$ cat config.mk
export PLATFORM = ihp-sg13g2
export DESIGN_NAME = led_pixel_fetch
export DESIGN_NICKNAME = d
export VERILOG_FILES = /design/src/rtl/led_pixel_fetch.sv
export SDC_FILE = /design/constraint.sdc
export NUM_CORES = 1
export LEC_CHECK = 0
export BUFFER_PORTS_ARGS = -buffer_cell sg13g2_buf_2
export CORE_UTILIZATION = 35
export DETAILED_ROUTE_END_ITERATION = 16
export PLACE_DENSITY = 0.6
export SYNTH_ARGS = -nofsm -noshare
export SYNTH_HDL_FRONTEND = slang
export SYNTH_SLANG_ARGS = --single-unit
$ cat constraint.sdc
create_clock -name sys_clk -period 3.3 [get_ports sys_clk]
set_input_delay 0.165 -clock sys_clk [delete_from_list [all_inputs] [get_ports sys_clk]]
set_output_delay 0.165 -clock sys_clk [all_outputs]
set_load 0.05 [all_outputs]
$ cat src/rtl/led_pixel_fetch.sv
// HUB75 pixel fetch: turns the blitter scan position into per-chain RGB bit-plane data read from a double-buffered framebuffer.
// Optional LED_FETCH_TESTPAT_EN adds test_en, which replaces read data with a generated {x, y, chain} pattern.
module led_pixel_fetch #(
  parameter int C_LED_CHAINS       = 4,
  parameter int C_LED_CHAIN_LENGTH = 4,
  parameter int C_LED_NBANKS       = 16,
  parameter int C_LED_WIDTH        = 32,
  parameter int C_LED_CLKDIV       = 16,
  parameter int C_BPC              = 12,
  parameter int C_MEM_LATENCY      = 2,
  localparam int XW = $clog2(C_LED_WIDTH * C_LED_CHAIN_LENGTH),
  localparam int YW = $clog2(C_LED_NBANKS),
  localparam int BW = $clog2(C_BPC),
  localparam int CW = (C_LED_CHAINS > 1) ? $clog2(C_LED_CHAINS) : 1,
  localparam int AW = 1 + CW + YW + 1 + XW
) (
  input  logic                      sys_clk,
  input  logic                      sys_rst,
  input  logic [XW-1:0]             ctl_cur_x,
  input  logic [YW-1:0]             ctl_cur_y,
  input  logic [BW-1:0]             ctl_cur_bit,
  input  logic                      ctl_vsync,
  input  logic                      buf_sel,
  output logic                      buf_active,
  output logic                      mem_en,
  output logic [AW-1:0]             mem_addr_a,
  output logic [AW-1:0]             mem_addr_b,
  input  logic [3*C_BPC-1:0]        mem_rdata_a,
  input  logic [3*C_BPC-1:0]        mem_rdata_b,
`ifdef LED_FETCH_TESTPAT_EN
  input  logic                      test_en,
`endif
  output logic [6*C_LED_CHAINS-1:0] led_rgb,
  output logic                      fetch_busy,
  output logic                      overrun,
  input  logic                      overrun_clr
);

  localparam int DW = (C_MEM_LATENCY > 1) ? $clog2(C_MEM_LATENCY + 1) : 1;
  localparam logic [CW-1:0] LP_LAST_CHAIN = CW'(C_LED_CHAINS - 1);
  localparam logic [DW-1:0] LP_LAST_DRAIN = DW'(C_MEM_LATENCY - 1);

  if (C_MEM_LATENCY < 1) begin : g_lat_chk
    $error("led_pixel_fetch: C_MEM_LATENCY must be at least 1");
  end
  if (C_LED_CHAINS + C_MEM_LATENCY + 1 > C_LED_CLKDIV / 2) begin : g_timing_chk
    $error("led_pixel_fetch: fetch does not complete within half an LED clock period");
  end

  typedef enum logic [1:0] {S_IDLE, S_ISSUE, S_DRAIN, S_COMMIT} state_t;

  state_t                    r_state;
  logic [XW-1:0]             r_x;
  logic [YW-1:0]             r_y;
  logic [BW-1:0]             r_bit;
  logic                      r_force;
  logic                      r_fetch_buf;
  logic                      r_buf_active;
  logic                      r_vsync_d;
  logic [CW-1:0]             r_idx;
  logic [DW-1:0]             r_drain;
  logic [AW-1:0]             r_addr_a;
  logic [AW-1:0]             r_addr_b;
  logic [C_MEM_LATENCY-1:0]  r_pv;
  logic [CW-1:0]             r_pc [C_MEM_LATENCY];
  logic [6*C_LED_CHAINS-1:0] r_stage;
  logic [6*C_LED_CHAINS-1:0] r_led;
  logic                      r_busy;
  logic                      r_overrun;

  logic                      w_tuple_chg;
  logic                      w_vsync_rise;
  logic                      w_ovr_set;
  logic                      w_smp_vld;
  logic [CW-1:0]             w_smp_chain;
  logic [3*C_BPC-1:0]        w_pix_a;
  logic [3*C_BPC-1:0]        w_pix_b;
  logic [5:0]                w_six;

  function automatic logic bit_of(input logic [C_BPC-1:0] v, input logic [BW-1:0] b);
    return (32'(b) < C_BPC) ? v[b] : 1'b0;
  endfunction

  assign w_tuple_chg  = {ctl_cur_x, ctl_cur_y, ctl_cur_bit} != {r_x, r_y, r_bit};
  assign w_vsync_rise = ctl_vsync & ~r_vsync_d;
  assign w_ovr_set    = (r_state != S_IDLE) && w_tuple_chg;
  assign w_smp_vld    = r_pv[C_MEM_LATENCY-1];
  assign w_smp_chain  = r_pc[C_MEM_LATENCY-1];

`ifdef LED_FETCH_TESTPAT_EN
  assign w_pix_a = test_en ? {C_BPC'(r_x), C_BPC'(r_y), C_BPC'(w_smp_chain)} : mem_rdata_a;
  assign w_pix_b = test_en ? {C_BPC'(r_x), C_BPC'(r_y), C_BPC'(w_smp_chain)} : mem_rdata_b;
`else
  assign w_pix_a = mem_rdata_a;
  assign w_pix_b = mem_rdata_b;
`endif

  assign w_six = {bit_of(w_pix_a[3*C_BPC-1:2*C_BPC], r_bit),
                  bit_of(w_pix_a[2*C_BPC-1:C_BPC], r_bit),
                  bit_of(w_pix_a[C_BPC-1:0], r_bit),
                  bit_of(w_pix_b[3*C_BPC-1:2*C_BPC], r_bit),
                  bit_of(w_pix_b[2*C_BPC-1:C_BPC], r_bit),
                  bit_of(w_pix_b[C_BPC-1:0], r_bit)};

  always_ff @(posedge sys_clk or negedge sys_rst) begin
    if (!sys_rst) begin
      r_state      <= S_IDLE;
      r_x          <= '0;
      r_y          <= '0;
      r_bit        <= '0;
      r_force      <= 1'b1;
      r_fetch_buf  <= 1'b0;
      r_buf_active <= 1'b0;
      r_vsync_d    <= 1'b0;
      r_idx        <= '0;
      r_drain      <= '0;
      r_addr_a     <= '0;
      r_addr_b     <= '0;
      r_pv         <= '0;
      for (int i = 0; i < C_MEM_LATENCY; i++) r_pc[i] <= '0;
      r_stage      <= '0;
      r_led        <= '0;
      r_busy       <= 1'b0;
      r_overrun    <= 1'b0;
    end else begin
      r_vsync_d <= ctl_vsync;
      if (w_vsync_rise) r_buf_active <= buf_sel;

      r_overrun <= w_ovr_set | (r_overrun & ~overrun_clr);

      // Tag pipe mirrors the BRAM latency so each returning word knows its chain.
      for (int i = C_MEM_LATENCY - 1; i > 0; i--) begin
        r_pv[i] <= r_pv[i-1];
        r_pc[i] <= r_pc[i-1];
      end
      r_pv[0] <= 1'b0;

      for (int k = 0; k < C_LED_CHAINS; k++) begin
        if (w_smp_vld && (w_smp_chain == CW'(k))) r_stage[6*k +: 6] <= w_six;
      end

      if (r_state == S_IDLE) begin
        if (w_tuple_chg || r_force) begin
          r_x         <= ctl_cur_x;
          r_y         <= ctl_cur_y;
          r_bit       <= ctl_cur_bit;
          r_fetch_buf <= r_buf_active;
          r_force     <= 1'b0;
          r_idx       <= '0;
          r_busy      <= 1'b1;
          r_state     <= S_ISSUE;
        end
      end else if (w_tuple_chg) begin
        // Restart with the new position; anything still in flight belongs to the stale one.
        r_x         <= ctl_cur_x;
        r_y         <= ctl_cur_y;
        r_bit       <= ctl_cur_bit;
        r_fetch_buf <= r_buf_active;
        r_idx       <= '0;
        r_pv        <= '0;
        r_state     <= S_ISSUE;
      end else begin
        case (r_state)
          S_ISSUE: begin
            r_pv[0]  <= 1'b1;
            r_pc[0]  <= r_idx;
            r_addr_a <= {r_fetch_buf, r_idx, 1'b0, r_y, r_x};
            r_addr_b <= {r_fetch_buf, r_idx, 1'b1, r_y, r_x};
            if (r_idx == LP_LAST_CHAIN) begin
              r_drain <= '0;
              r_state <= S_DRAIN;
            end else begin
              r_idx <= r_idx + 1'b1;
            end
          end
          S_DRAIN: begin
            if (r_drain == LP_LAST_DRAIN) r_state <= S_COMMIT;
            else                          r_drain <= r_drain + 1'b1;
          end
          S_COMMIT: begin
            r_led   <= r_stage;
            r_busy  <= 1'b0;
            r_state <= S_IDLE;
          end
          default: r_state <= S_IDLE;
        endcase
      end
    end
  end

  assign buf_active = r_buf_active;
  assign mem_en     = r_pv[0];
  assign mem_addr_a = r_addr_a;
  assign mem_addr_b = r_addr_b;
  assign led_rgb    = r_led;
  assign fetch_busy = r_busy;
  assign overrun    = r_overrun;

endmodule
==> summary.txt, run 1 <==
Synth
  – Synth Net Count: 445
  – Post-synth top area cell: dfrbpq_1
  – Ys Warns: 1
  – Area share of the largest cell type after synthesis: between 50% and 60%
  – Synth top area cells: dfrbpq_1 (58%), mux2_1 (11%), mux4_1 (8.6%), o21ai_1 (4.6%), buf_1 (3.8%)
  – Simple-gate share of the synthesized area: 7.49%
  – Avg Inst Size Synth: 22.5 um2
  – Compound-gate portion of the synthesized area: 5.96%
  – Main combinational cell family by area after synthesis: multiplexers
  – Synth unique cells: 27
  – Post-synthesis mux area share: about a fifth
  – Gate Count Post-Synth: 353
  – Mapped cell area: about 0.0079 mm2
  – Sequential area share after synthesis: 58.0%
  – Post-synthesis xor/xnor area fraction: 2.74%
  – #FFs+latches synth: 94

STA
  – Final worst path period share: between 60% and 70%
  – Final min period: 2.07 ns
  – Max-fanout violation count: 1
  – RSZ-0062 raised after global routing: false
  – Fmax: a little under 500 MHz
  – Clock Skews: ~0.0067 ns
  – Endpoints failing setup: 0
  – Setup TNS: 0 ns
  – Rel. slew slack: 81.6%
  – Final hold viol count: 0
  – Fin worst setup slack: 1.23 ns
  – Fin. max-slew vios: 0
  – Slew of the pin with the lowest slew margin: 0.461 ns

Setup path
  – Worst EP arrival: 2.24 ns
  – Critical path launch point type: input pin
  – R2R Path Start: r_bit[2]$_DFFE_PN0P_
  – Worst R2R Path Depth: 7
  – CP Data Required Time: 3.47 ns
  – Critical Path Fanout Max: 8
  – Critical Path Sink Type: flip-flop
  – Worst r2r dst: led_rgb[13]$_DFFE_PN0P_
  – FF-to-FF setup slack: 1.25 ns
  – WS Path Type: in -> reg

Worst hold path
  – Hold Path Sink: overrun$_DFF_PN0_
  – Hold path cells: 3
  – Hold Crit Class: in -> reg
  – Worst Hold Launch: overrun_clr

Routing
  – Remaining DRCs: 0
  – WL per Instance: 30.6 um
  – Via density: 6.03
  – Antenna-violating nets left: 0
  – Vias: slightly above 3,000
  – First DRT Iteration DRCs: 143
  – Pre-Repair DR Iteration Count: 4
  – Post-Route WL: 15,800 um

Run
  – Max-Cap Viols: 0

Clock tree
  – CTS max path bufs: 2
  – Clock latency on the worst-skew pair: 0.29 ns
  – H-tree depth: 4
  – CTS Buf Count: 17
  – Clk sinks: 94
  – CTS tree: done
  – Worst-path clk slew: about 0.030 ns
  – Root Driver: buf_8
  – Gates resized, CTS repair: 0

Place
  – RePlAce Congestion: 0.540
  – Buffers on Ports: about 150
  – Placed cell area: roughly 0.009 mm2
  – Place WS: 1.26 ns
  – Hpwl dp: 12,800 um

Power and ir drop
  – P_leak: 839 nW
  – Max rail drop VDD: 7020 uV
  – PD cells: 273 mW/mm2

Final layout
  – Commonest non-fill, non-tap cell in the layout: buf_2
  – Area Overhead vs Synth: 26.6%
  – Nets@finish: 609
  – ANT cells: 0
  – Commonest cells after routing, fill and taps aside: buf_2 (148), dfrbpq_1 (94), mux2_1 (46)
  – Fin area: 0.0101 mm2
  – Share of layout cells above drive strength 1: 32.5%
  – Fillers: 1,242

Floorplanning
  – Initial Utilization: between 30% and 40%
  – Die area: 0.0345 mm2
  – Rows: 39
  – Core Footprint: 0.0221 mm2
  – Io pins: 150
  – N_taps: 0
  – Die height: about 190 um
  – Die width: ~190 um

Global route
  – Initial antenna violation count: 0
  – Gr ovfl total: 0
  – Global-route wire length before repair: 24,400 um
  – Vias in the first global route: 3,447
  – Maximum number of pins on one net before global-route repair: 17
  – Gr usage total: 6.37%

Run status
  – Status: complete, but fails checks
  – Failing checks: fanout limit
[through the flow]
stage / util (%) / total power, mW / hold slack (ns) / instances
5_1_grt: 45.4 / 2.82 / 0.0516 / 517
6_report: 45.4 / 2.75 / 0.0631 / 517
4_1_cts: 45.4 / 2.76 / 0.0522 / 517
3_3_place_gp: 40.8 / 1.68 / 0.230 / 482
2_1_floorplan: - / 1.62 / 0.197 / 353
3_5_place_dp: 40.8 / 1.68 / 0.233 / 482
[how the worst max path moves through the flow]
stage / start / to / slack (ns) / depth (start not counted)
global route: r_bit[2]$_DFFE_PN0P_ / led_rgb[13]$_DFFE_PN0P_ / 1.07 / 7
finish: ctl_cur_y[1] / led_rgb[13]$_DFFE_PN0P_ / 1.23 / 9
global placement: r_bit[2]$_DFFE_PN0P_ / led_rgb[9]$_DFFE_PN0P_ / 1.33 / 7
CTS: ctl_cur_y[1] / led_rgb[13]$_DFFE_PN0P_ / 1.25 / 9
floorplan: r_bit[2]$_DFFE_PN0P_ / led_rgb[10]$_DFFE_PN0P_ / 1.83 / 7
detailed placement: r_bit[2]$_DFFE_PN0P_ / led_rgb[13]$_DFFE_PN0P_ / 1.26 / 7
[power by group]
part / internal [mW] / switching [mW]
combinational: 0.0855 / 0.0690
sequential: 1.52 / 0.0108
clock: 0.726 / 0.336
[what timing repair did]
action                                 4_1_cts  5_1_grt
hold buffers                                16        0
endpoints found under the hold margin       16        0
setup buffers                                0        0
[cells by family (layout without fill, tap and decap cells)]
kind of cell | count (synthesis) | after routing
buf+inv | 60 | 224
other cells | 1 | 1
xor+xnor | 15 | 15
simple gates | 68 | 68
compound gates | 51 | 51
flops | 94 | 94
mux | 64 | 64
[per-layer routing]
layer | track usage (%) | routed length (um) | vias to the layer above
Metal4 | 0.0781 | 117 | 0
Metal5 | 0 | 0 | -
Metal3 | 9.46 | 6590 | 28
Metal1 | - | - | 1637
Metal2 | 16.7 | 9130 | 1452
[Yosys cell counts, drive strengths merged]
cell / count
nor4: 9
nor3: 5
dfrbpq: 94
a21oi: 8
inv: 12
mux2: 46
a221oi: 1
nand2: 33
nand2b: 2
buf: 48
xor2: 15
nor2b: 4
nor2: 7
a21o: 1
nand3b: 1
and2: 4
o21ai: 40
mux4: 18
a22oi: 1
tielo: 1
and4: 1
nand3: 2
[worst max-delay path, cell delays in order]
cell,delay [ns]
dlygate4sd3_1,0.36
buf_2,0.09
xor2_1,0.11
nor4_1,0.21
nand2_2,0.16
nor4_2,0.42
buf_1,0.29
buf_1,0.24
mux2_1,0.21
[flip-flops by register name (all words and copies together), names as in the netlist, 2 cells and up]
register     count
r_stage         24
r_drain          2
led_rgb         24
r_pv             2
r_bit            4
mem_addr_b      14
w_smp_chain      2
r_idx            2
r_y              4
r_state          2
r_x              7
[cell type report]
class / instances / area, um2 / area share, %
clock buffer: 17 / 749 / 7.45
clock inverter: 2 / 10.9 / 0.108
inverter: 12 / 65.3 / 0.649
multi-input combinational: 198 / 2810 / 27.9
sequential: 94 / 4600 / 45.8
tie: 1 / 7.26 / 0.0722
timing repair buffer: 193 / 1810 / 18.0
Note: power is estimated with default switching activity, not from simulation.
==> run 2: changes to the inputs <==
==> constraint.sdc (replaced) <==
create_clock -name sys_clk -period 2.1 [get_ports sys_clk]
set_input_delay 0.105 -clock sys_clk [delete_from_list [all_inputs] [get_ports sys_clk]]
set_output_delay 0.105 -clock sys_clk [all_outputs]
set_load 0.05 [all_outputs]
==> run 2 against run 1 <==
  * The run still ends with fanout limit unresolved
  * Clock skew decreased by 0.0014 ns
  * Via count shrank 0.55%
  * Core utilization grew 0.26 points
  * Clock power grew 57%
  * Total power up 57%
  * Worst setup slack got worse by 0.85 ns
==> summary.txt, run 2 (same netlist as run 1, synthesis figures left out) <==
Setup path
  – Critical Path Fanout Max: 8 (unchanged)
  – FF-to-FF setup slack: 0.39 ns (-0.86 ns)
  – Worst R2R Path Depth: 6 (-1)
  – WS Path Type: reg -> reg
  – CP Data Required Time: 2.27 ns (-1.20 ns)
  – Worst EP arrival: 1.89 ns (-0.35 ns)
  – R2R Path Start: r_bit[1]$_DFFE_PN0P_
  – Critical Path Sink Type: flip-flop
  – Critical path launch point type: flip-flop
  – Worst r2r dst: led_rgb[23]$_DFFE_PN0P_

STA
  – Fin worst setup slack: 0.387 ns (-0.847 ns)
  – Final worst path period share: roughly four fifths
  – Rel. slew slack: 82.5% (+0.82 points)
  – Slew of the pin with the lowest slew margin: 0.440 ns (-0.0205 ns)
  – RSZ-0062 raised after global routing: false
  – Setup TNS: 0 ns (unchanged)
  – Fin. max-slew vios: 0 (unchanged)
  – Final min period: between 1.5 and 2 ns
  – Endpoints failing setup: 0 (unchanged)
  – Final hold viol count: 0 (unchanged)
  – Fmax: 584 MHz
  – Max-fanout violation count: 1 (unchanged)
  – Clock Skews: 0.00531 ns (-0.00137 ns)

Clock tree
  – Worst-path clk slew: 0.03 ns (about the same)
  – Hold buffers post-CTS: 18 (+2)
  – H-tree depth: 4 (unchanged)
  – Root Driver: buf_8
  – Gates resized, CTS repair: 0 (unchanged)
  – CTS max path bufs: 2 (unchanged)
  – CTS tree: done
  – Clk sinks: 94 (unchanged)
  – Clock latency on the worst-skew pair: 0.29 ns (about the same)
  – Setup bufs post-CTS: 0 (unchanged)
  – CTS Buf Count: 17 (unchanged)

Power and ir drop
  – PD cells: 426 mW/mm2 (+56%)
  – Int Power: 3.66 mW (+57%)
  – P_leak: 835 nW (-0.55%)
  – Net switching power of the design: 0.643 mW (+55%)
  – Switching part of the total: 14.9% (-0.22 points)
  – Tot Pwr: 4.31 mW (+57%)
  – Part of the power in combinational logic: 5.7% (about the same)
  – Clock share of power: 38.5% (-0.2 points)
  – Seq pwr share: 55.8% (about the same)
  – Max rail drop VDD: 2770 uV (-61%)

Final layout
  – Share of layout cells above drive strength 1: 32.6% (+0.072 points)
  – ANT cells: 0 (unchanged)
  – Commonest cells after routing, fill and taps aside: buf_2 (150), dfrbpq_1 (94), mux2_1 (46)
  – Area Overhead vs Synth: 27.3%
  – Nets@finish: 614 (+0.82%)
  – Multi-input logic area: 0.00281 mm2 (unchanged)
  – Commonest non-fill, non-tap cell in the layout: buf_2
  – Fillers: 1,247 (+0.40%)
  – Fin util: 45.7% (+0.26 points)
  – Reg area: 0.00460 mm2 (unchanged)

Routing
  – Antenna-violating nets left: 0 (unchanged)
  – WL Metal3: 6300 um (-4.4%)
  – Metal2 wire length: 9450 um (+3.4%)
  – Remaining DRCs: 0 (unchanged)
  – First DRT Iteration DRCs: 165 (+15%)
  – Via density: 5.94 (-1.5%)
  – Metal4 WL post-DR: 176 um (+50%)
  – Pre-Repair DR Iteration Count: 4 (unchanged)
  – Vias: 3,100 (-0.55%)
  – Highest Signal Layer: Metal4
  – Post-Route WL: 15,900 um (+0.53%)
  – WL per Instance: 30.5 um (-0.43%)

Place
  – Buffers on Ports: 148 (unchanged)
  – Place WS: 0.363 ns (-0.892 ns)
  – RePlAce Congestion: 0.527 (-2.6%)
  – Hpwl dp: 13,000 um (+1.7%)

Floorplanning
  – Initial Utilization: 35.9% (unchanged)
  – N_taps: 0 (unchanged)
  – Io pins: 150 (unchanged)
  – Die height: 186 um (unchanged)
  – Rows: 39 (unchanged)
  – Die area: 0.0345 mm2 (unchanged)
  – Core Footprint: 0.0221 mm2 (unchanged)
  – Die width: 186 um (unchanged)

Global route
  – Vias in the first global route: 3,396 (-1.5%)
  – Initial antenna violation count: 0 (unchanged)
  – Gr ovfl total: 0 (unchanged)
  – Maximum number of pins on one net before global-route repair: 17 (unchanged)
  – Global-route wire length before repair: 24,400 um (+0.23%)
  – Gr usage total: 6.34% (-0.029 points)

Run status
  – Failing checks: fanout limit
  – Status: complete, but fails checks

Run
  – Max-Cap Viols: 0 (unchanged)

Worst hold path
  – Hold Crit Class: in -> async
run 2: changes by cell type in the layout (fill, tap and decap cells not counted), sizes merged:
cell / change
buf: +3
dlygate4sd3: +2
run 2: how the worst max path moves through the flow:
stage	startpoint	to	slack [ns]	cells after the start
floorplan	r_bit[2]$_DFFE_PN0P_	led_rgb[10]$_DFFE_PN0P_	0.63	7
global placement	r_bit[1]$_DFFE_PN0P_	led_rgb[18]$_DFFE_PN0P_	0.40	6
detailed placement	r_bit[1]$_DFFE_PN0P_	led_rgb[6]$_DFFE_PN0P_	0.36	6
CTS	r_bit[1]$_DFFE_PN0P_	led_rgb[23]$_DFFE_PN0P_	0.34	6
global route	r_bit[1]$_DFFE_PN0P_	led_rgb[23]$_DFFE_PN0P_	0.23	6
finish	r_bit[1]$_DFFE_PN0P_	led_rgb[23]$_DFFE_PN0P_	0.39	6
run 2: routing by layer:
metal   track usage, %  vias to the layer above
Metal1               -                     1647
Metal3            9.22                       39
Metal4               0                        0
Metal5               0                        -
Metal2            17.0                     1414
run 2: through the flow:
step	std cells	hold slack [ns]	area, um2
after global routing	522	0.0523	10100
after CTS	522	0.0576	10100
final	522	0.0540	10100
after global placement	485	0.202	9060
after detailed placement	485	0.206	9060
after floorplan	353	0.137	7950
run 2: layout make-up:
class | instances | area share, %
Clock inverter | 2 | 0.108
Timing Repair Buffer | 198 | 18.5
Sequential cell | 94 | 45.5
Clock buffer | 17 | 7.41
Inverter | 12 | 0.646
Multi-Input combinational cell | 198 | 27.7
Tie cell | 1 | 0.0717
run 2: power groups by stage:
stage               Combinational [mW]  Sequential [mW]  Clock, mW
floorplan                        0.123             2.42          0
global placement                 0.226             2.42          0
detailed placement               0.228             2.42          0
CTS                              0.249             2.40       1.69
global route                     0.271             2.40       1.75
finish                           0.247             2.40       1.66
run 2: critical path: stages (launching register included):
cell and delay, ns:
dfrbpq_1 0.31, xor2_1 0.15, nor4_2 0.16, nand2_2 0.13, nor4_2 0.40, buf_2 0.25, mux2_1 0.19
